This run uses the ASAP7 PDK with modified .lib files. The gates' delay, capacitance and power values were changed, so the results differ from those of the original ASAP7. The other PDK files (.lef, .gds, wire RC) are unchanged.

$ cat config.mk
export PLATFORM = asap7
export DESIGN_NAME = vram_scanout
export DESIGN_NICKNAME = d
export VERILOG_FILES = /design/src/rtl/video_pkg.sv /design/src/rtl/video_timing.sv /design/src/rtl/vram_scanout.sv
export SDC_FILE = /design/constraint.sdc
export NUM_CORES = 1
export LEC_CHECK = 0
export BUFFER_PORTS_ARGS = -buffer_cell BUFx2_ASAP7_75t_R
export CORE_MARGIN = 1
export CORE_UTILIZATION = 30
export CORNER = WC
export DETAILED_ROUTE_END_ITERATION = 10
export SYNTH_ARGS = -nofsm -noshare
export SYNTH_HDL_FRONTEND = slang
export SYNTH_SLANG_ARGS = --single-unit
export WC_NLDM_LIB_FILES = /design/modified/asap7sc7p5t_AO_RVT_SS_nldm_211120.lib /design/modified/asap7sc7p5t_INVBUF_RVT_SS_nldm_220122.lib /design/modified/asap7sc7p5t_OA_RVT_SS_nldm_211120.lib /design/modified/asap7sc7p5t_SIMPLE_RVT_SS_nldm_211120.lib /design/modified/asap7sc7p5t_SEQ_RVT_SS_nldm_220123.lib
$ cat constraint.sdc
# times in ps, capacitances in fF
create_clock -name clk -period 760 [get_ports clk]
set_input_delay 152 -clock clk [delete_from_list [all_inputs] [get_ports clk]]
set_output_delay 152 -clock clk [all_outputs]
set_load 0.5 [all_outputs]
$ cat src/rtl/video_pkg.sv
// Shared raster timing defaults, VRAM geometry, colour types and pipeline flags.
// Constants only: no latency.
// No flow control: the video path free-runs at one pixel per clock.
package video_pkg;

    // Default 640x480 VGA raster timing.
    localparam int DEF_H_ACTIVE = 640;
    localparam int DEF_H_FP     = 16;
    localparam int DEF_H_SYNC   = 96;
    localparam int DEF_H_BP     = 48;
    localparam int DEF_V_ACTIVE = 480;
    localparam int DEF_V_FP     = 10;
    localparam int DEF_V_SYNC   = 2;
    localparam int DEF_V_BP     = 33;

    localparam int DEF_H_TOTAL  = DEF_H_ACTIVE + DEF_H_FP + DEF_H_SYNC + DEF_H_BP;
    localparam int DEF_V_TOTAL  = DEF_V_ACTIVE + DEF_V_FP + DEF_V_SYNC + DEF_V_BP;

    // Default placement of the upscaled VRAM image.
    localparam int DEF_SCALE    = 4;
    localparam int DEF_X_OFFSET = 64;
    localparam int DEF_Y_OFFSET = 112;

    // VRAM geometry.
    localparam int VRAM_W = 128;
    localparam int VRAM_H = 64;
    localparam int PIX_W  = 2;
    localparam int HPOS_W = $clog2(VRAM_W);
    localparam int VPOS_W = $clog2(VRAM_H);

    localparam int RGB_W  = 12;

    typedef logic [RGB_W-1:0] rgb_t;
    typedef logic [PIX_W-1:0] pix_t;

    localparam rgb_t DEF_BORDER = 12'h111;
    localparam rgb_t DEF_PAL0   = 12'h000;
    localparam rgb_t DEF_PAL1   = 12'h555;
    localparam rgb_t DEF_PAL2   = 12'hAAA;
    localparam rgb_t DEF_PAL3   = 12'hFFF;

    // Per-pixel control flags carried alongside the VRAM read.
    // Sync flags are active-high "asserted" so a cleared pipeline means idle sync.
    typedef struct packed {
        logic in_win;
        logic active;
        logic hsync_on;
        logic vsync_on;
        logic frame_start;
    } vid_flags_t;

    function automatic bit is_pow2(input int n);
        return (n > 0) && ((n & (n - 1)) == 0);
    endfunction

endpackage

$ cat src/rtl/video_timing.sv
// Raster counters plus combinational active/sync/frame-start flags for the current position.
// Latency: flags are combinational from the registered counters.
// No backpressure: counters advance every clock.
module video_timing
    import video_pkg::*;
#(
    parameter int H_ACTIVE = DEF_H_ACTIVE,
    parameter int H_FP     = DEF_H_FP,
    parameter int H_SYNC   = DEF_H_SYNC,
    parameter int H_BP     = DEF_H_BP,
    parameter int V_ACTIVE = DEF_V_ACTIVE,
    parameter int V_FP     = DEF_V_FP,
    parameter int V_SYNC   = DEF_V_SYNC,
    parameter int V_BP     = DEF_V_BP,
    localparam int H_TOTAL = H_ACTIVE + H_FP + H_SYNC + H_BP,
    localparam int V_TOTAL = V_ACTIVE + V_FP + V_SYNC + V_BP,
    localparam int HW      = $clog2(H_TOTAL),
    localparam int VW      = $clog2(V_TOTAL)
) (
    input  logic          clk,
    input  logic          reset,
    output logic [HW-1:0] hcount,
    output logic [VW-1:0] vcount,
    output logic          active,
    output logic          hsync_on,
    output logic          vsync_on,
    output logic          frame_start
);

    localparam logic [HW-1:0] H_LAST = HW'(H_TOTAL - 1);
    localparam logic [HW-1:0] H_ACT  = HW'(H_ACTIVE);
    localparam logic [HW-1:0] HS_LO  = HW'(H_ACTIVE + H_FP);
    localparam logic [HW-1:0] HS_HI  = HW'(H_ACTIVE + H_FP + H_SYNC);

    localparam logic [VW-1:0] V_LAST = VW'(V_TOTAL - 1);
    localparam logic [VW-1:0] V_ACT  = VW'(V_ACTIVE);
    localparam logic [VW-1:0] VS_LO  = VW'(V_ACTIVE + V_FP);
    localparam logic [VW-1:0] VS_HI  = VW'(V_ACTIVE + V_FP + V_SYNC);

    always_ff @(posedge clk) begin
        if (reset) begin
            hcount <= '0;
            vcount <= '0;
        end else if (hcount == H_LAST) begin
            hcount <= '0;
            vcount <= (vcount == V_LAST) ? '0 : vcount + 1'b1;
        end else begin
            hcount <= hcount + 1'b1;
        end
    end

    always_comb begin
        active      = (hcount < H_ACT) && (vcount < V_ACT);
        hsync_on    = (hcount >= HS_LO) && (hcount < HS_HI);
        vsync_on    = (vcount >= VS_LO) && (vcount < VS_HI);
        // First blanking line start: the CPU timers tick once per frame here.
        frame_start = (hcount == '0) && (vcount == V_ACT);
    end

endmodule

$ cat src/rtl/vram_scanout.sv
// Scans 128x64x2bpp VRAM, upscales by SCALE into a centred VGA window, palettes to RGB444.
// Latency: 2 clocks from raster counter to hsync/vsync/de/rgb/frame_tick, all aligned.
// No backpressure: free-running; VRAM read data must return one clock after the address.
module vram_scanout
    import video_pkg::*;
#(
    parameter int   H_ACTIVE = DEF_H_ACTIVE,
    parameter int   H_FP     = DEF_H_FP,
    parameter int   H_SYNC   = DEF_H_SYNC,
    parameter int   H_BP     = DEF_H_BP,
    parameter int   V_ACTIVE = DEF_V_ACTIVE,
    parameter int   V_FP     = DEF_V_FP,
    parameter int   V_SYNC   = DEF_V_SYNC,
    parameter int   V_BP     = DEF_V_BP,
    parameter int   SCALE    = DEF_SCALE,
    parameter int   X_OFFSET = DEF_X_OFFSET,
    parameter int   Y_OFFSET = DEF_Y_OFFSET,
    parameter rgb_t BORDER   = DEF_BORDER,
    parameter rgb_t PAL0     = DEF_PAL0,
    parameter rgb_t PAL1     = DEF_PAL1,
    parameter rgb_t PAL2     = DEF_PAL2,
    parameter rgb_t PAL3     = DEF_PAL3
) (
    input  logic              clk,
    input  logic              reset,
    output logic [HPOS_W-1:0] vram_rd_hpos,
    output logic [VPOS_W-1:0] vram_rd_vpos,
    input  logic [PIX_W-1:0]  vram_rd_pixel,
    output logic              hsync,
    output logic              vsync,
    output logic              de,
    output logic [RGB_W-1:0]  rgb,
    output logic              frame_tick
);

    localparam int H_TOTAL = H_ACTIVE + H_FP + H_SYNC + H_BP;
    localparam int V_TOTAL = V_ACTIVE + V_FP + V_SYNC + V_BP;
    localparam int HW      = $clog2(H_TOTAL);
    localparam int VW      = $clog2(V_TOTAL);
    localparam int SHIFT   = $clog2(SCALE);

    localparam logic [HW-1:0] X_LO = HW'(X_OFFSET);
    localparam logic [HW-1:0] X_HI = HW'(X_OFFSET + VRAM_W * SCALE);
    localparam logic [VW-1:0] Y_LO = VW'(Y_OFFSET);
    localparam logic [VW-1:0] Y_HI = VW'(Y_OFFSET + VRAM_H * SCALE);

    if (!is_pow2(SCALE)) begin : g_scale_check
        $error("vram_scanout: SCALE must be a power of two");
    end

    logic [HW-1:0] hcount;
    logic [VW-1:0] vcount;
    logic          active;
    logic          hsync_on;
    logic          vsync_on;
    logic          frame_start;

    video_timing #(
        .H_ACTIVE (H_ACTIVE),
        .H_FP     (H_FP),
        .H_SYNC   (H_SYNC),
        .H_BP     (H_BP),
        .V_ACTIVE (V_ACTIVE),
        .V_FP     (V_FP),
        .V_SYNC   (V_SYNC),
        .V_BP     (V_BP)
    ) u_timing (
        .clk         (clk),
        .reset       (reset),
        .hcount      (hcount),
        .vcount      (vcount),
        .active      (active),
        .hsync_on    (hsync_on),
        .vsync_on    (vsync_on),
        .frame_start (frame_start)
    );

    // ------------------------------------------------------------------
    // Stage 0: window test and VRAM address from the raster position
    // ------------------------------------------------------------------
    logic              in_win;
    logic [HW-1:0]     hrel;
    logic [VW-1:0]     vrel;
    logic [HPOS_W-1:0] hpos_nxt;
    logic [VPOS_W-1:0] vpos_nxt;
    vid_flags_t        s0_flags;
    vid_flags_t        s1_flags;

    always_comb begin
        in_win   = (hcount >= X_LO) && (hcount < X_HI) &&
                   (vcount >= Y_LO) && (vcount < Y_HI);
        hrel     = hcount - X_LO;
        vrel     = vcount - Y_LO;
        // SCALE is a power of two, so the downscale is a plain shift.
        hpos_nxt = '0;
        vpos_nxt = '0;
        if (in_win) begin
            hpos_nxt = HPOS_W'(hrel >> SHIFT);
            vpos_nxt = VPOS_W'(vrel >> SHIFT);
        end

        s0_flags             = '0;
        s0_flags.in_win      = in_win;
        s0_flags.active      = active;
        s0_flags.hsync_on    = hsync_on;
        s0_flags.vsync_on    = vsync_on;
        s0_flags.frame_start = frame_start;
    end

    always_ff @(posedge clk) begin
        if (reset) begin
            vram_rd_hpos <= '0;
            vram_rd_vpos <= '0;
            s1_flags     <= '0;
        end else begin
            vram_rd_hpos <= hpos_nxt;
            vram_rd_vpos <= vpos_nxt;
            s1_flags     <= s0_flags;
        end
    end

    // ------------------------------------------------------------------
    // Stage 1: VRAM pixel is back; palette and border select
    // ------------------------------------------------------------------
    rgb_t pal_rgb;
    rgb_t rgb_nxt;

    always_comb begin
        pal_rgb = PAL0;
        case (vram_rd_pixel)
            2'd0:    pal_rgb = PAL0;
            2'd1:    pal_rgb = PAL1;
            2'd2:    pal_rgb = PAL2;
            default: pal_rgb = PAL3;
        endcase

        rgb_nxt = '0;
        if (s1_flags.in_win) begin
            rgb_nxt = pal_rgb;
        end else if (s1_flags.active) begin
            rgb_nxt = BORDER;
        end
    end

    // ------------------------------------------------------------------
    // Stage 2: registered pins
    // ------------------------------------------------------------------
    always_ff @(posedge clk) begin
        if (reset) begin
            hsync      <= 1'b1;
            vsync      <= 1'b1;
            de         <= 1'b0;
            rgb        <= '0;
            frame_tick <= 1'b0;
        end else begin
            hsync      <= ~s1_flags.hsync_on;
            vsync      <= ~s1_flags.vsync_on;
            de         <= s1_flags.active;
            rgb        <= rgb_nxt;
            frame_tick <= s1_flags.frame_start;
        end
    end

endmodule

$ cat asap7_excerpts/config.mk
# From asap7/config.mk (excerpt)
# The design's config.mk overrides what is set with ?=.
export DONT_USE_CELLS          = *x1p*_ASAP7* *xp*_ASAP7*
export DONT_USE_CELLS          += SDF* ICG*
export MIN_ROUTING_LAYER       ?= M2
export MIN_CLK_ROUTING_LAYER   ?= M4
export MAX_ROUTING_LAYER       ?= M7
$ cat asap7_excerpts/tech.lef
# From asap7/lef/asap7_tech_1x_201209.lef (excerpt)
LAYER M2
  TYPE ROUTING ;
  DIRECTION HORIZONTAL ;
  WIDTH 0.018 ;
  PITCH 0.045 0.036 ;
END M2
LAYER M3
  TYPE ROUTING ;
  DIRECTION VERTICAL ;
  PITCH 0.036 ;
  WIDTH 0.018 ;
END M3
LAYER M4
  TYPE ROUTING ;
  DIRECTION HORIZONTAL ;
  PITCH 0.048 ;
  WIDTH 0.024 ;
END M4
LAYER M5
  TYPE ROUTING ;
  DIRECTION VERTICAL ;
  PITCH 0.048 ;
  WIDTH 0.024 ;
END M5
LAYER M6
  TYPE ROUTING ;
  DIRECTION HORIZONTAL ;
  PITCH 0.064 ;
  WIDTH 0.032 ;
END M6
LAYER M7
  TYPE ROUTING ;
  DIRECTION VERTICAL ;
  PITCH 0.064 ;
  WIDTH 0.032 ;
  TYPE ROUTING ;
  DIRECTION VERTICAL ;
END M7
# From asap7/lef/asap7sc7p5t_28_R_1x_220121a.lef (excerpt)
SITE asap7sc7p5t
  CLASS CORE ;
  SIZE 0.054 BY 0.270 ;
END asap7sc7p5t
$ cat asap7_excerpts/setRC.tcl
# From asap7/setRC.tcl (excerpt)
# kohm/um and fF/um, for estimates until the routed wires are extracted.
set_layer_rc -layer M2 -resistance 4.62311E-02 -capacitance 1.84542E-01
set_layer_rc -layer M3 -resistance 3.63251E-02 -capacitance 1.53955E-01
set_layer_rc -layer M4 -resistance 2.03083E-02 -capacitance 1.89434E-01
set_layer_rc -layer M5 -resistance 1.93005E-02 -capacitance 1.71593E-01
set_layer_rc -layer M6 -resistance 1.18619E-02 -capacitance 1.76146E-01
set_layer_rc -layer M7 -resistance 1.25311E-02 -capacitance 1.47030E-01
set_wire_rc -signal -resistance 3.23151E-02 -capacitance 1.73323E-01
set_wire_rc -clock -resistance 5.13971E-02 -capacitance 1.44549E-01
$ cat asap7_excerpts/modified/cells.lib
/* modified .lib: these are not the original PDK's values */
/* Excerpt of the modified library that the flow read. Cells: for some kinds of gate, the type with
   the most total area after synthesis (run 1). It also covers part of the worst setup path after
   synthesis (run 1). Delay tables are given for some arcs of that path, cut to the rows and columns
   near its slews and loads. The other tables are samples, cut to their first index points. Units
   and nominal conditions, the same in each file, are given once. Everything else is left out. */
/* /design/modified/asap7sc7p5t_AO_RVT_SS_nldm_211120.lib (modified) */
library (asap7sc7p5t_AO_RVT_SS_nldm_211120) {
  delay_model : table_lookup;
  capacitive_load_unit (1,ff);
  leakage_power_unit : "1pW";
  time_unit : "1ps";
  voltage_unit : "1V";
  input_threshold_pct_fall : 50;
  input_threshold_pct_rise : 50;
  nom_voltage : 0.63;
  output_threshold_pct_fall : 50;
  output_threshold_pct_rise : 50;
  slew_lower_threshold_pct_fall : 10;
  slew_lower_threshold_pct_rise : 10;
  slew_upper_threshold_pct_fall : 90;
  slew_upper_threshold_pct_rise : 90;
  lu_table_template (delay_template_7x7_x1) {
    variable_1 : input_net_transition;
    variable_2 : total_output_net_capacitance;
  }
  cell (AOI211x1_ASAP7_75t_R) {
    area : 0.17496;
    leakage_power () {
      value : 1945.24;
    }
    pin (Y) {
      direction : output;
      function : "(!A1 * !B * !C) + (!A2 * !B * !C)";
    }
    pin (A1) {
      direction : input;
      capacitance : 0.547726;
    }
    pin (A2) {
      direction : input;
      capacitance : 0.606861;
    }
    pin (B) {
      direction : input;
      capacitance : 0.590484;
    }
    pin (C) {
      direction : input;
      capacitance : 0.651174;
    }
  }
  cell (AOI21x1_ASAP7_75t_R) {
    area : 0.11664;
    pin (Y) {
      direction : output;
      function : "(!A1 * !B) + (!A2 * !B)";
      timing () {
        related_pin : "A2";
        timing_sense : negative_unate;
        timing_type : combinational;
        cell_rise (delay_template_7x7_x1) {
          index_1 ("10, 20, 40");
          index_2 ("0.36, 0.72, 1.44");
          values ( \
            "20.5831, 24.0562, 30.8984", \
            "24.3075, 27.8567, 34.697", \
            "29.5427, 33.8063, 41.7319" \
          );
        }
      }
    }
    pin (A1) {
      direction : input;
      capacitance : 0.741204;
    }
    pin (A2) {
      direction : input;
      capacitance : 0.637453;
    }
    pin (B) {
      direction : input;
      capacitance : 0.767772;
    }
  }
}
/* /design/modified/asap7sc7p5t_INVBUF_RVT_SS_nldm_220122.lib (modified) */
library (asap7sc7p5t_INVBUF_RVT_SS_nldm_211120) {
  lu_table_template (delay_template_7x7_x1) {
    variable_1 : input_net_transition;
    variable_2 : total_output_net_capacitance;
  }
  power_lut_template (power_template_7x7_x1) {
    variable_1 : input_transition_time;
    variable_2 : total_output_net_capacitance;
  }
  cell (BUFx2_ASAP7_75t_R) {
    area : 0.0729;
    leakage_power () {
      value : 3602.07;
    }
    pin (Y) {
      direction : output;
      function : "A";
      internal_power () {
        related_pin : "A";
        rise_power (power_template_7x7_x1) {
          index_1 ("5, 10");
          index_2 ("1.44, 2.88");
          values ( \
            "0.0903764, 0.0944929", \
            "0.0891271, 0.0931055" \
          );
        }
      }
    }
    pin (A) {
      direction : input;
      capacitance : 0.41533;
    }
  }
  cell (BUFx6f_ASAP7_75t_R) {
    area : 0.1458;
    pin (Y) {
      direction : output;
      function : "A";
      timing () {
        related_pin : "A";
        timing_sense : positive_unate;
        timing_type : combinational;
        cell_fall (delay_template_7x7_x1) {
          index_1 ("10, 20, 40");
          index_2 ("2.88, 5.76, 11.52");
          values ( \
            "26.5914, 30.0753, 35.9381", \
            "30.2486, 33.8021, 39.73", \
            "37.4732, 41.051, 46.9478" \
          );
        }
      }
    }
    pin (A) {
      direction : input;
      capacitance : 0.917777;
    }
  }
  cell (INVx1_ASAP7_75t_R) {
    area : 0.04374;
    leakage_power () {
      value : 1216.31;
    }
    pin (Y) {
      direction : output;
      function : "!A";
      timing () {
        related_pin : "A";
        timing_sense : negative_unate;
        timing_type : combinational;
        cell_rise (delay_template_7x7_x1) {
          index_1 ("5, 10");
          index_2 ("0.72, 1.44");
          values ( \
            "13.6124, 20.0339", \
            "16.0365, 22.5024" \
          );
        }
      }
      internal_power () {
        related_pin : "A";
        rise_power (power_template_7x7_x1) {
          index_1 ("5, 10, 20");
          index_2 ("0.72, 1.44");
          values ( \
            "0.0824554, 0.0837283", \
            "0.0800983, 0.0819127", \
            "0.0773975, 0.0786519" \
          );
        }
      }
    }
    pin (A) {
      direction : input;
      capacitance : 0.463013;
    }
  }
}
/* /design/modified/asap7sc7p5t_OA_RVT_SS_nldm_211120.lib (modified) */
library (asap7sc7p5t_OA_RVT_SS_nldm_211120) {
  lu_table_template (delay_template_7x7_x1) {
    variable_1 : input_net_transition;
    variable_2 : total_output_net_capacitance;
  }
  cell (OAI21x1_ASAP7_75t_R) {
    area : 0.11664;
    leakage_power () {
      value : 2214.68;
    }
    pin (Y) {
      direction : output;
      function : "(!A1 * !A2) + (!B)";
      timing () {
        related_pin : "A1";
        timing_sense : negative_unate;
        timing_type : combinational;
        cell_rise (delay_template_7x7_x1) {
          index_1 ("5, 10, 20");
          index_2 ("0.72, 1.44, 2.88");
          values ( \
            "20.2502, 26.5163, 38.8561", \
            "22.1407, 28.377, 40.8055", \
            "26.1949, 32.4469, 44.8982" \
          );
        }
      }
    }
    pin (A1) {
      direction : input;
      capacitance : 0.802027;
    }
    pin (A2) {
      direction : input;
      capacitance : 0.682006;
    }
    pin (B) {
      direction : input;
      capacitance : 0.910697;
    }
  }
}
/* /design/modified/asap7sc7p5t_SIMPLE_RVT_SS_nldm_211120.lib (modified) */
library (asap7sc7p5t_SIMPLE_RVT_SS_nldm_211120) {
  lu_table_template (delay_template_7x7_x1) {
    variable_1 : input_net_transition;
    variable_2 : total_output_net_capacitance;
  }
  cell (AND3x1_ASAP7_75t_R) {
    area : 0.08748;
    leakage_power () {
      value : 1432.41;
    }
    pin (Y) {
      direction : output;
      function : "(A * B * C)";
      timing () {
        related_pin : "A";
        timing_sense : positive_unate;
        timing_type : combinational;
        cell_rise (delay_template_7x7_x1) {
          index_1 ("5, 10");
          index_2 ("0.72, 1.44");
          values ( \
            "28.8031, 34.0428", \
            "29.8903, 35.0991" \
          );
        }
      }
    }
    pin (A) {
      direction : input;
      capacitance : 0.493801;
    }
    pin (B) {
      direction : input;
      capacitance : 0.46002;
    }
    pin (C) {
      direction : input;
      capacitance : 0.459309;
    }
  }
  cell (NAND2x1_ASAP7_75t_R) {
    area : 0.08748;
    leakage_power () {
      value : 1223.88;
    }
    pin (Y) {
      direction : output;
      function : "(!A) + (!B)";
      timing () {
        related_pin : "A";
        timing_sense : negative_unate;
        timing_type : combinational;
        cell_rise (delay_template_7x7_x1) {
          index_1 ("5, 10, 20");
          index_2 ("0.72, 1.44");
          values ( \
            "25.0597, 33.0058", \
            "27.8123, 35.8266", \
            "33.7349, 41.7005" \
          );
        }
      }
    }
    pin (A) {
      direction : input;
      capacitance : 1.00814;
    }
    pin (B) {
      direction : input;
      capacitance : 1.00764;
    }
  }
  cell (NOR2x1_ASAP7_75t_R) {
    area : 0.08748;
    leakage_power () {
      value : 2380.45;
    }
    pin (Y) {
      direction : output;
      function : "(!A * !B)";
      timing () {
        related_pin : "A";
        timing_sense : negative_unate;
        timing_type : combinational;
        cell_rise (delay_template_7x7_x1) {
          index_1 ("5, 10, 20");
          index_2 ("0.72, 1.44, 2.88");
          values ( \
            "22.1721, 29.5657, 44.1917", \
            "24.7671, 32.2156, 46.9017", \
            "29.2595, 36.7637, 51.5391" \
          );
        }
      }
    }
    pin (A) {
      direction : input;
      capacitance : 0.742762;
    }
    pin (B) {
      direction : input;
      capacitance : 0.754967;
    }
  }
  cell (OR2x2_ASAP7_75t_R) {
    area : 0.08748;
    leakage_power () {
      value : 1631.13;
    }
    pin (Y) {
      direction : output;
      function : "(A) + (B)";
    }
    pin (A) {
      direction : input;
      capacitance : 0.463573;
    }
    pin (B) {
      direction : input;
      capacitance : 0.477085;
    }
  }
  cell (OR3x1_ASAP7_75t_R) {
    area : 0.08748;
    pin (Y) {
      direction : output;
      function : "(A) + (B) + (C)";
      timing () {
        related_pin : "B";
        timing_sense : positive_unate;
        timing_type : combinational;
        cell_fall (delay_template_7x7_x1) {
          index_1 ("20, 40, 80");
          index_2 ("0.72, 1.44");
          values ( \
            "50.1813, 56.2533", \
            "54.969, 61.057", \
            "63.2176, 69.5503" \
          );
        }
      }
    }
    pin (A) {
      direction : input;
      capacitance : 0.538195;
    }
    pin (B) {
      direction : input;
      capacitance : 0.500685;
    }
    pin (C) {
      direction : input;
      capacitance : 0.501196;
    }
  }
  cell (OR4x1_ASAP7_75t_R) {
    area : 0.10206;
    pin (Y) {
      direction : output;
      function : "(A) + (B) + (C) + (D)";
      timing () {
        related_pin : "B";
        timing_sense : positive_unate;
        timing_type : combinational;
        cell_fall (delay_template_7x7_x1) {
          index_1 ("10, 20");
          index_2 ("1.44, 2.88, 5.76, 11.52");
          values ( \
            "66.8565, 77.9558, 96.3505, 128.908", \
            "68.8273, 79.9248, 98.3137, 130.837" \
          );
        }
      }
    }
    pin (A) {
      direction : input;
      capacitance : 0.542908;
    }
    pin (B) {
      direction : input;
      capacitance : 0.499682;
    }
    pin (C) {
      direction : input;
      capacitance : 0.495736;
    }
    pin (D) {
      direction : input;
      capacitance : 0.514447;
    }
  }
  cell (OR5x1_ASAP7_75t_R) {
    area : 0.11664;
    pin (Y) {
      direction : output;
      function : "(A) + (B) + (C) + (D) + (E)";
      timing () {
        related_pin : "E";
        timing_sense : positive_unate;
        timing_type : combinational;
        cell_fall (delay_template_7x7_x1) {
          index_1 ("40, 80, 160, 320");
          index_2 ("0.72, 1.44, 2.88");
          values ( \
            "84.4764, 92.2617, 104.588", \
            "90.17, 97.9259, 110.201", \
            "96.9343, 105.069, 117.786", \
            "104.591, 113.167, 126.369" \
          );
        }
      }
    }
    pin (A) {
      direction : input;
      capacitance : 0.473397;
    }
    pin (B) {
      direction : input;
      capacitance : 0.426044;
    }
    pin (C) {
      direction : input;
      capacitance : 0.42453;
    }
    pin (D) {
      direction : input;
      capacitance : 0.425785;
    }
    pin (E) {
      direction : input;
      capacitance : 0.462237;
    }
  }
  cell (XNOR2x2_ASAP7_75t_R) {
    area : 0.16038;
    leakage_power () {
      value : 3903.15;
    }
    pin (Y) {
      direction : output;
      function : "(A * B) + (!A * !B)";
      timing () {
        related_pin : "A";
        timing_sense : positive_unate;
        timing_type : combinational;
        when : "B";
        cell_rise (delay_template_7x7_x1) {
          index_1 ("5, 10, 20");
          index_2 ("1.44, 2.88");
          values ( \
            "41.5714, 49.2434", \
            "43.2967, 50.9714", \
            "46.697, 54.3576" \
          );
        }
      }
    }
    pin (A) {
      direction : input;
      capacitance : 0.775884;
    }
    pin (B) {
      direction : input;
      capacitance : 0.73856;
    }
  }
}
/* /design/modified/asap7sc7p5t_SEQ_RVT_SS_nldm_220123.lib (modified) */
library (asap7sc7p5t_SEQ_RVT_SS_nldm_220123) {
  lu_table_template (delay_template_7x7) {
    variable_1 : input_net_transition;
    variable_2 : total_output_net_capacitance;
  }
  power_lut_template (passive_power_template_7x1) {
    variable_1 : input_transition_time;
  }
  cell (DFFHQNx1_ASAP7_75t_R) {
    area : 0.2916;
    leakage_power () {
      value : 3179.72;
    }
    pin (QN) {
      direction : output;
      function : "IQN";
      timing () {
        related_pin : "CLK";
        timing_sense : non_unate;
        timing_type : rising_edge;
        cell_fall (delay_template_7x7) {
          index_1 ("5, 10");
          index_2 ("2.88, 5.76");
          values ( \
            "142.72, 172.803", \
            "145.599, 175.69" \
          );
        }
      }
    }
    pin (CLK) {
      direction : input;
      capacitance : 0.446638;
      internal_power () {
        when : "(!D * !QN)";
        fall_power (passive_power_template_7x1) {
          index_1 ("5, 10");
          values ( \
            "0.302372, 0.300963" \
          );
        }
      }
    }
    pin (D) {
      direction : input;
      capacitance : 0.524726;
    }
    ff (IQN,IQNN) {
      clocked_on : "CLK";
      next_state : "!D";
    }
  }
}
The following results are with the modified .lib, not the original.
## Word level (Yosys, flattened, before mapping)

Cells that the tools add are included.
W data, S select, Z words.

- Logic and storage cells: 51
- Input bits: 4
- Output and inout bits: 29
- Bits in registers: 54

- Reduce and logical (&&, ||, !) cells: 11
- Add/sub/neg operators: 4
- Equality and inequality tests: 5
- Magnitude comparators: 10
- Muxes and demuxes: 4
- Bitwise gates (word level): 3

Operator list:

| operator | count |
|---|---|
| $pmux W12 S3 | 1 |
| $lt A10 B10 Y1 const B | 3 |
| $lt A10 B9 Y1 const B | 3 |
| $add A10 B1 Y10 const B | 2 |
| $eq A10 B10 Y1 const B | 2 |
| $ge A10 B7 Y1 const B | 2 |
| $mux W12 | 1 |
| $eq A10 B9 Y1 const B | 1 |
| $ge A10 B10 Y1 const B | 1 |
| $ge A10 B9 Y1 const B | 1 |
| $logic_not A10 Y1 | 1 |
| $mux W10 | 1 |
| $mux W9 | 1 |
| $sub A9 B7 Y9 const B | 1 |
| $sub A8 B7 Y8 const B | 1 |
| $logic_and A1 B1 Y1 | 7 |
| $reduce_or A2 Y1 | 2 |
| $not A1 Y1 | 3 |
| $eq A2 B1 Y1 const B | 1 |
| $eq A2 B2 Y1 const B | 1 |
| $logic_not A2 Y1 | 1 |

## Depth between registers and ports, before layout

Gate-level depths: netlist (run 1).

- Word-level depth: 6
- Gate-level depth with buffers: 7
- Depth with buffers taken out: 5

## By module

Synthesis (run 1) repeated with hierarchy kept, for this count alone.

- Cells, all modules: 251
- Area, all modules: 31.230 sq um

By module, submodules not included:

| module | times used | sequential area each (sq um) | cells an instance | area an instance (sq um) |
|---|---|---|---|---|
| video_timing | 1 | 5.832 | 150 | 17.409 |
| vram_scanout | 1 | 7.290 | 101 | 13.822 |

## Least setup slack after synthesis (run 1)

Ideal clock, no wire load.

- Path type: reg-to-reg
- Start point: register u_timing.hcount[0]
- End point: register u_timing.vcount[8]
- Stages on the path, launching flop included: 7
- Path slack: 216.9 ps
- Required time: 712.9 ps
- Arrival: 496.0 ps
- Path buffers: 2
- Library setup time: 47.1 ps
- Clock period less this slack: 543.1 ps
- Cell sequence: DFFHQNx1 OR5x1 BUFx6f OR4x1 BUFx3 OR3x1 AOI21x1

- Longest elaborated chain between the ends: 1

RTL lines:

| item | line | RTL |
|---|---|---|
| start: declaration | video_timing.sv:22 | `output logic [HW-1:0] hcount,` |
| start signal: assignment | video_timing.sv:48 | `hcount <= hcount + 1'b1;` |
| $eq A10 B10 Y1 | video_timing.sv:44 | `end else if (hcount == H_LAST) begin` |
| end signal: assignment | video_timing.sv:46 | `vcount <= (vcount == V_LAST) ? '0 : vcount + 1'b1;` |
| end: declaration | video_timing.sv:23 | `output logic [VW-1:0] vcount,` |

No other way between the ends.
A chain may end at the register's enable or synchronous reset.

## Final worst setup path (run 1)

- Start point: register u_timing.hcount[6]
- End point: register u_timing.vcount[2]

Same word-level chain as after synthesis.

## Cells and area after synthesis (run 1), for the excerpt's cell types

Instances and area:

| library cell | count | total area (sq um) |
|---|---|---|
| DFFHQNx1 | 45 | 13.122 |
| BUFx2 | 23 | 1.677 |
| INVx1 | 31 | 1.356 |
| AND3x1 | 15 | 1.312 |
| OAI21x1 | 11 | 1.283 |
| NOR2x1 | 12 | 1.050 |
| NAND2x1 | 8 | 0.700 |
| OR2x2 | 8 | 0.700 |
| XNOR2x2 | 4 | 0.642 |
| OR3x1 | 7 | 0.612 |
| OR5x1 | 5 | 0.583 |
| OR4x1 | 5 | 0.510 |
| AOI211x1 | 2 | 0.350 |
| AOI21x1 | 3 | 0.350 |
| BUFx6f | 1 | 0.146 |
| other types (14) | 46 | 4.913 |
| all cells | 226 | 29.306 |

## Cell delays on the worst setup path before layout (run 1)

Ideal clock, no wire load.

- Path type: reg-to-reg
- Clock arrival at the launching flip-flop: 0.0 ps

Arcs:

| library cell | arc | edges | input transition (ps) | load (fF) | arc delay (ps) |
|---|---|---|---|---|---|
| DFFHQNx1 | CLK -> QN | rise -> fall | 0.0 | 3.24 | 143.6 |
| OR5x1 | E -> Y | fall -> fall | 92.2 | 0.92 | 93.3 |
| BUFx6f | A -> Y | fall -> fall | 32.3 | 4.11 | 36.2 |
| OR4x1 | B -> Y | fall -> fall | 15.5 | 4.06 | 86.6 |
| BUFx3 | A -> Y | fall -> fall | 61.2 | 5.35 | 53.7 |
| OR3x1 | B -> Y | fall -> fall | 27.9 | 1.09 | 55.2 |
| AOI21x1 | A2 -> Y | fall -> rise | 24.8 | 0.52 | 27.3 |

- Arrival: 496.0 ps
- Required time: 712.9 ps
- Path slack: 216.9 ps

The following results are with the modified .lib, not the original.
==> run metrics, run 1 <==
outcome finished clean; register area 13.12 um2; Wirelength per Cell 1.413 um; Post-Route Skew 10.09 ps; All-Layer GR Usage 0.03998; Starting Density 0.3068; flop and latch count out of synthesis 45; CTS tree done; hpwl dp between 300 and 400 um; Final TNS setup 0 ps; Die X 11.88 um; max-cap viol count 0; CP arrival 680 ps; Syn-to-layout area delta 10.40%; Synth warnings 1; Via density 5.519; Setup Viol. Count Final 0; Reg clk slew, reported paths between 60 and 70 ps; grt total ovfl 0; commonest non-fill, non-tap cell in the layout DFFHQNx1; Initial DRC Count 52; Setup Buffers After CTS 0; vias post-DR between 1500 and 2000; slowest cell delay on critical path between 200 and 250 ps; Critical Path Fanout Max 16; final core utilization 0.3387; Core Area between 90 and 100 um2; fraction of layout cells with a size suffix above 1 0.3403; Die Ht 11.88 um; slew margin rel. 0.3704; GPL Wtd Cong 0.5467; Power Dens Cells 2026 nW/um2; DRT antenna net count 0; n_diodes 0; H-tree depth 2; final worst slack 164.3 ps; WL final 438 um; Slew Limit Fails 0; Critical Path RT around 840 ps; WHS between 60 and 70 ps; VDD IR-drop max slightly above 0.6 mV; # nets final ~240; Setup crit start kind flip-flop; Crit. End Element flip-flop; synthesized area about 29 um2; CP cell instances NAND2x2, OR4x1, NOR2x1, AO221x1; critical path type reg2reg; die area 141.2 um2; syn_area_per_cell 0.1297 um2; area of the multi-input gates 12.33 um2; final hold violations 0; filler cell count about 440; post-layout min period 595.7 ps; drt drc 0; FMAX ~1.7 GHz; worst-skew pair later-pin latency 85 ps; DR pass1 iterations 2; # resized after CTS 0; Gate Count Post-Synth ~230; first-pass GRT wire length 722 um; Ports 33; Leakage 0.5401 uW; sequential area share after synthesis 0.4478; final instance area 32.35 um2; RSZ-0062 raised after global routing no; Root Driver BUFx2; Slew @ Worst Pin 201.5 ps; post-synth cell types 29; commonest cells after routing, fill and taps aside DFFHQNx1 (45), BUFx2 (37), INVx1 (32); largest net degree at the start of global routing 21; syn nets 230; critical path's slowest cell DFFHQNx1; deepest clock path buffer count 2; count of buffers from port buffering 32; # rows 36; fin crit share 0.7838; pre-CTS setup slack 182.1 ps; CTS Buf Count 5; Post-CTS Hold Buffers 0; Hold Crit Class in2reg; CTS sink cnt between 40 and 50; vias in the first global route between 1500 and 2000; placed cell areas between 30 and 40 um2
## routing by layer
layer / part of all wire / routed length (um) / global-route usage / vias up
M6: 0 / 0 / 0 / 0
M5: 0.039 / 17 / 0.01737 / 0
M1: - / - / - / 738
M4: 0.11 / 48 / 0.01648 / 15
M7: 0 / 0 / 0 / -
M2: 0.36 / 159 / 0.08151 / 876
M3: 0.48 / 212 / 0.08048 / 82
## final timing paths
check	from	cells past startpoint	to	slack, ps
max reg2reg	u_timing.hcount[6]$_SDFF_PP0_	4	u_timing.vcount[2]$_SDFFE_PP0P_	164
min	vram_rd_pixel[1]	2	rgb[9]$_SDFF_PP0_	68
min reg2reg	s1_flags[0]$_SDFF_PP0_	1	frame_tick$_SDFF_PP0_	119
max	u_timing.hcount[6]$_SDFF_PP0_	4	u_timing.vcount[2]$_SDFFE_PP0P_	164
## worst max-delay path: cells and delay by family (launching register included)
family	cells	cell delay (ps)
and+or+nand+nor	3	292
DFF	1	217
AOI/OAI and AO/OA	1	84
## flip-flops by register name, indices dropped and copies added, names as in the netlist
register	count
u_timing.hcount	10
u_timing.vcount	10
vram_rd_hpos	7
vram_rd_vpos	6
s1_flags	5
rgb	3
de	1
frame_tick	1
hsync	1
vsync	1
## where the power goes
part / total, uW / switching [uW] / leakage (uW) / internal, uW
registers: 37.6 / 0.473 / 0.118 / 37.0
logic: 2.61 / 1.25 / 0.398 / 0.959
clock network: 25.3 / 16.8 / 0.0243 / 8.52
total: 65.6 / 18.5 / 0.540 / 46.5
## area by class of cell
| type | count | share of cell area |
|---|---|---|
| Clock inverter | 2 | 0.003155 |
| Multi-Input combinational cell | 118 | 0.3813 |
| Sequential cell | 45 | 0.4056 |
| Tap cell | 72 | 0.06489 |
| Timing Repair Buffer | 34 | 0.07751 |
| Inverter | 33 | 0.04642 |
| Clock buffer | 6 | 0.02118 |
## cell usage after synthesis (all sizes together)
cell type   n  area, um2
AOI211      2     0.3499
OR4         5     0.5103
INV        33      1.502
AND3       15      1.312
OA211       4     0.4666
OA21        2     0.2041
AOI21       3     0.3499
NAND3       1     0.1604
AO21        2     0.1750
OR3         7     0.6124
XNOR2       4     0.6415
AO221       1     0.1458
OAI21      11      1.283
OA31        1     0.2187
AND4        5     0.5103
NOR2       12      1.050
OR2         8     0.6998
OR5         5     0.5832
BUF        30      2.347
DFFHQN     45      13.12
NAND2       9     0.8456
AND2       14      1.225
XOR2        4     0.6415
AND5        3     0.3499
## kinds of logic after synthesis
| logic type | count (synthesis) | synth area share |
|---|---|---|
| simple gates | 84 | 0.2682 |
| compound gates | 26 | 0.1090 |
| xor+xnor | 8 | 0.04378 |
| flops | 45 | 0.4478 |
| buf+inv | 63 | 0.1313 |
## through the flow
stage	cells	total power (uW)
6_report	310	65.56
3_5_place_dp	302	41.84
3_3_place_gp	302	41.84
4_1_cts	310	66.34
2_1_floorplan	226	41.35
5_1_grt	310	68.07
(Power assumes the default switching activity.)
==> run 2: changes to the inputs <==
ABC_AREA = 1   (was unset)
clock period = 577 ps   (was 760 ps; I/O delays follow)
The following results are with the modified .lib, not the original.
==> run 2 against run 1 <==
Synthesized cell count increased by 18%. Via count rose by 20%. Combinational power is 43% higher. Clock skew decreased by 0.83 ps. Sequential share of layout area decreased by 4.7 points. Critical endpoint unchanged. Largest cell class is now multi-input gates. Largest power group unchanged.
==> run metrics, run 2 <==
outcome finished clean; Wirelength per Cell 1.409 um; fraction of layout cells with a size suffix above 1 0.3087; Slew Limit Fails 0; Critical Path RT around 640 ps; CTS tree done; ys async rst share 0; Via density 5.527; # resized after CTS 0; Area contributors post-synth DFFHQNx1 (41%), AND3x1 (9.3%), INVx1 (6.7%), AND4x1 (6.1%), AOI21x1 (5.8%); Ports 33; All-Layer GR Usage 0.04372; fin crit share 0.9053; max-cap viol count 0; Crit. End Element flip-flop; Main synth FF type DFFHQNx1; drt drc 0; post-synth cell types 24; Syn-to-layout area delta 14.26%; Setup Buffers After CTS 0; # nets final around 300; Post-CTS Hold Buffers 0; deepest clock path buffer count 2; biggest regs u_timing.hcount (10), u_timing.vcount (10), vram_rd_hpos (7); n_diodes 0; worst-skew pair later-pin latency about 86 ps; syn nets 271; DRT antenna net count 0; final hold violations 0; count of buffers from port buffering 32; register-to-register setup slack 55 ps; WHS Path Cells 2; Core Area 102.5 um2; H-tree depth 2; FMAX around 1.9 GHz; post-route insts no fill 372; CTS Buf Count 5; Initial DRC Count 26; dpl cells 364; Leakage between 0.6 and 0.7 uW; Final TNS setup 0 ps; Worst R2R End u_timing.vcount[2]$_SDFFE_PP0P_; grt total ovfl 0; DR pass1 iterations 2; R2R Path Start u_timing.hcount[0]$_SDFF_PP0_; min-delay src vram_rd_pixel[1]; Setup crit start kind flip-flop; sequential area share after synthesis 0.4102; critical path type reg2reg; post-synth top area cell DFFHQNx1; Post-Route Skew 9.261 ps; Starting Density 0.3121; most common library cells after synthesis INVx1 (49), DFFHQNx1 (45), AND3x1 (34), AND4x1 (19), NOR2x1 (17); CTS sink cnt 45; largest net degree at the start of global routing 15; Hold Crit Class in2reg; # rows 37; Critical Path Fanout Max 10; post-layout min period 522.3 ps; Root Driver BUFx2; Setup Viol. Count Final 0; Gate Count Post-Synth 267; VDD IR-drop max 1.012 mV; Power Dens Cells around 2400 nW/um2; Die Ht between 10 and 15 um; Reg clk slew, reported paths approximately 70 ps; die area ~150 um2; hpwl dp 425.3 um; flop and latch count out of synthesis 45; RSZ-0062 raised after global routing no; R2R cell count 6; GPL Wtd Cong around 0.57; synthesized area around 32 um2; vias post-DR ~2100; Hold Path Sink rgb[9]$_SDFF_PP0_; Die X approximately 12 um; most frequent cell after synthesis INVx1; WL final 524 um; syn_area_per_cell 0.1198 um2; vias in the first global route 1998; Synth top area share 0.4102; commonest non-fill, non-tap cell in the layout INVx1; Synth warnings 1; first-pass GRT wire length 867 um; CP arrival 583 ps; Slew @ Worst Pin 165.9 ps; slew margin rel. 0.4816; commonest cells after routing, fill and taps aside INVx1 (49), DFFHQNx1 (45), BUFx2 (37)
## run 2: cell types whose count changed after synthesis, sizes merged, moves of 5 or more
cell   before  now
AND3       15   34
AND4        5   19
AO21        2    8
AOI21       3   16
BUF        30   20
INV        33   60
NAND2       9    2
NOR2       12   18
OR2         8    3
OR3         7    2
OR5         5    0
## run 2: how the worst max path moves through the flow
stage	to	startpoint	slack, ps
2_1_floorplan	u_timing.hcount[7]$_SDFF_PP0_	u_timing.hcount[8]$_SDFF_PP0_	99
3_3_place_gp	u_timing.vcount[2]$_SDFFE_PP0P_	u_timing.hcount[0]$_SDFF_PP0_	85
3_5_place_dp	u_timing.vcount[2]$_SDFFE_PP0P_	u_timing.hcount[0]$_SDFF_PP0_	73
4_1_cts	u_timing.vcount[2]$_SDFFE_PP0P_	u_timing.hcount[0]$_SDFF_PP0_	57
5_1_grt	u_timing.vcount[2]$_SDFFE_PP0P_	u_timing.hcount[2]$_SDFF_PP0_	38
6_report	u_timing.vcount[2]$_SDFFE_PP0P_	u_timing.hcount[0]$_SDFF_PP0_	55
## run 2: worst max-delay path, stage by stage (launching register included)
cell and delay (ps):
DFFHQNx1 182, INVx1 47, AND4x1 68, AND3x1 92
INVx2 41, OAI21x1 33, AND2x2 31
## run 2: cell families (layout without fill, tap and decap cells)
kind of cell | count (synthesis) | after routing | synth area share
AND/OR/NAND/NOR | 97 | 97 | 0.2794
flip-flops | 45 | 45 | 0.4102
XOR/XNOR | 9 | 9 | 0.04512
AO/OA/AOI/OAI | 36 | 36 | 0.1235
buffers and inverters | 80 | 111 | 0.1418
## run 2: through the flow
step	hold WS, ps	utilization	power (uW)	area, um2	setup WS (ps)
detailed placement	120.7	0.3484	55.09	35.71	72.72
global route	15.43	0.3566	91.41	36.55	37.81
global placement	119.1	0.3484	55.04	35.71	85.17
CTS	19.49	0.3566	89.37	36.55	57.04
floorplan	109.8	-	54.12	31.99	98.88
finish	21.58	0.3566	88.66	36.55	54.66
## run 2: report_power, final
part | leakage, uW | switching, uW | internal (uW) | total, uW
Combinational | 0.525 | 2.05 | 1.16 | 3.73
Sequential | 0.118 | 0.465 | 48.7 | 49.3
Clock | 0.0268 | 23.7 | 11.9 | 35.6
Total | 0.669 | 26.2 | 61.8 | 88.7
## run 2: final cells by class
| type | instances | area, um2 |
|---|---|---|
| Fill cell | 501 | 65.95 |
| Clock inverter | 2 | 0.1604 |
| Tap cell | 74 | 2.158 |
| Multi-Input combinational cell | 142 | 14.33 |
| Clock buffer | 6 | 0.6853 |
| Sequential cell | 45 | 13.12 |
| Timing Repair Buffer | 43 | 3.295 |
| Inverter | 60 | 2.799 |
## run 2: metal layers
metal,up-vias,global-route usage,wire length [um]
M1,896,-,-
M2,1066,0.09628,220
M3,80,0.08723,245
M4,14,0.02063,49
M5,0,0.009568,9
M6,0,0,0
M7,-,0,0
==> run 3: changes to the inputs <==
RECOVER_POWER = 25   (was unset)
The following results are with the modified .lib, not the original.
==> run 3 against run 2 <==
Clock skew is the same. Wire length is the same. Maximum frequency is the same. Final area is essentially flat. Global-route usage is the same. Cell count is the same. Largest cell class unchanged. Sequential share of layout area is essentially flat. First-iteration DRC count is the same. Clock-buffer cell count is the same. Highest routed layer unchanged. Utilization is essentially flat.
==> run metrics, run 3 (synthesized netlist as in run 2, its figures left out) <==
outcome finished clean; VDD IR-drop max ~1.0 mV; Post-Route Skew approximately 9 ps; final instance area 36.54 um2; Critical Path Fanout Max 10; placed cell areas 35.71 um2; Setup Viol. Count Final 0; hpwl dp ~430 um; post-layout min period 522.3 ps; Setup Buffers After CTS 0; routed wire length on M3 245 um; Setup crit start kind flip-flop; Slew @ Worst Pin about 170 ps; WL final around 520 um; drt drc 0; CP Launch Point u_timing.hcount[0]$_SDFF_PP0_; Crit. path cell count 6; Power Dens Cells 2427 nW/um2; WHS Path Cells 2; commonest non-fill, non-tap cell in the layout INVx1; Worst R2R End u_timing.vcount[2]$_SDFFE_PP0P_; WL M2 220 um; count of buffers from port buffering 32; H-tree depth 2; DR pass1 iterations 2; slew margin rel. 0.4816; Wirelength per Cell 1.409 um; All-Layer GR Usage 0.04372; filler cell count around 500; CP arrival 583 ps; n_diodes 0; grt total ovfl 0; CTS Buf Count 5; DRT antenna net count 0; Slew Limit Fails 0; CP Buf/Inv Count 2; R2R Path Start u_timing.hcount[0]$_SDFF_PP0_; Initial DRC Count 26; Starting Density 0.3121; M4 routed WL between 40 and 50 um; register-to-register setup slack 55 ps; first-pass GRT wire length 867 um; FMAX ~1.9 GHz; Final TNS setup 0 ps; Core Area 102.5 um2; final core utilization 0.3565; Crit. End Element flip-flop; CTS sink cnt 45; vias post-DR 2056; worst-skew pair later-pin latency 86 ps; R2R cell count 6; # resized after CTS 0; Syn-to-layout area delta 14.22%; max-cap viol count 0; CP delay by family, top simple AND/OR/NAND/NOR gates; fin crit share 0.9053; slowest cell delay on critical path 182 ps; Hold Crit Class in2reg; top metal layer carrying routed signals M5; min-delay src vram_rd_pixel[1]; CTS tree done; # rows 37; fraction of layout cells with a size suffix above 1 0.3087; Post-CTS Hold Buffers 0; Critical Path RT 637 ps; critical path type reg2reg; Hold Path Sink rgb[9]$_SDFF_PP0_; vias in the first global route 1998; CP cell instances INVx1, AND4x1, AND3x1, INVx2, OAI21x1, AND2x2; biggest regs u_timing.hcount (10), u_timing.vcount (10), vram_rd_hpos (7); Via density 5.527; Die X around 12 um; Root Driver BUFx2; commonest cells after routing, fill and taps aside INVx1 (49), DFFHQNx1 (45), BUFx2 (38); largest net degree at the start of global routing 15; Die Ht approximately 12 um; Ports 33; final hold violations 0; Leakage 0.6678 uW; critical path's slowest cell DFFHQNx1; RSZ-0062 raised after global routing no; die area 151.9 um2; GPL Wtd Cong about 0.57; # nets final 301; Reg clk slew, reported paths 70 ps; deepest clock path buffer count 2
run 3: layer usage:
metal	vias up	GRT usage
M7	-	0
M6	0	0
M5	0	0.009568
M4	14	0.02063
M3	80	0.08723
M2	1066	0.09628
M1	896	-
run 3: worst max path at each step:
stage,to
CTS,u_timing.vcount[2]$_SDFFE_PP0P_
floorplan,u_timing.hcount[7]$_SDFF_PP0_
detailed placement,u_timing.vcount[2]$_SDFFE_PP0P_
global route,u_timing.vcount[2]$_SDFFE_PP0P_
global placement,u_timing.vcount[2]$_SDFFE_PP0P_
finish,u_timing.vcount[2]$_SDFFE_PP0P_
run 3: cell type report:
cell class                      count  area [um2]  share of cell area
Tap cell                           74       2.158             0.05906
Timing Repair Buffer               43       3.281             0.08978
Clock buffer                        6      0.6853             0.01875
Sequential cell                    45       13.12              0.3591
Multi-Input combinational cell    142       14.33              0.3923
Inverter                           60       2.799             0.07662
Clock inverter                      2      0.1604            0.004389
run 3: metrics by stage:
stage / hold WS (ps) / instances / power [uW] / setup WS, ps
after CTS: 19.49 / 372 / 89.37 / 57.04
after global routing: 15.43 / 372 / 91.41 / 37.81
after global placement: 119.1 / 364 / 55.04 / 85.17
final: 21.58 / 372 / 88.66 / 54.66
after detailed placement: 120.7 / 364 / 55.09 / 72.72
after floorplan: 109.8 / 267 / 54.12 / 98.88
run 3: power breakdown:
| part | switching [uW] | leakage [uW] | internal, uW |
|---|---|---|---|
| clock network | 23.7 | 0.0268 | 11.9 |
| logic | 2.05 | 0.523 | 1.16 |
| registers | 0.465 | 0.118 | 48.7 |
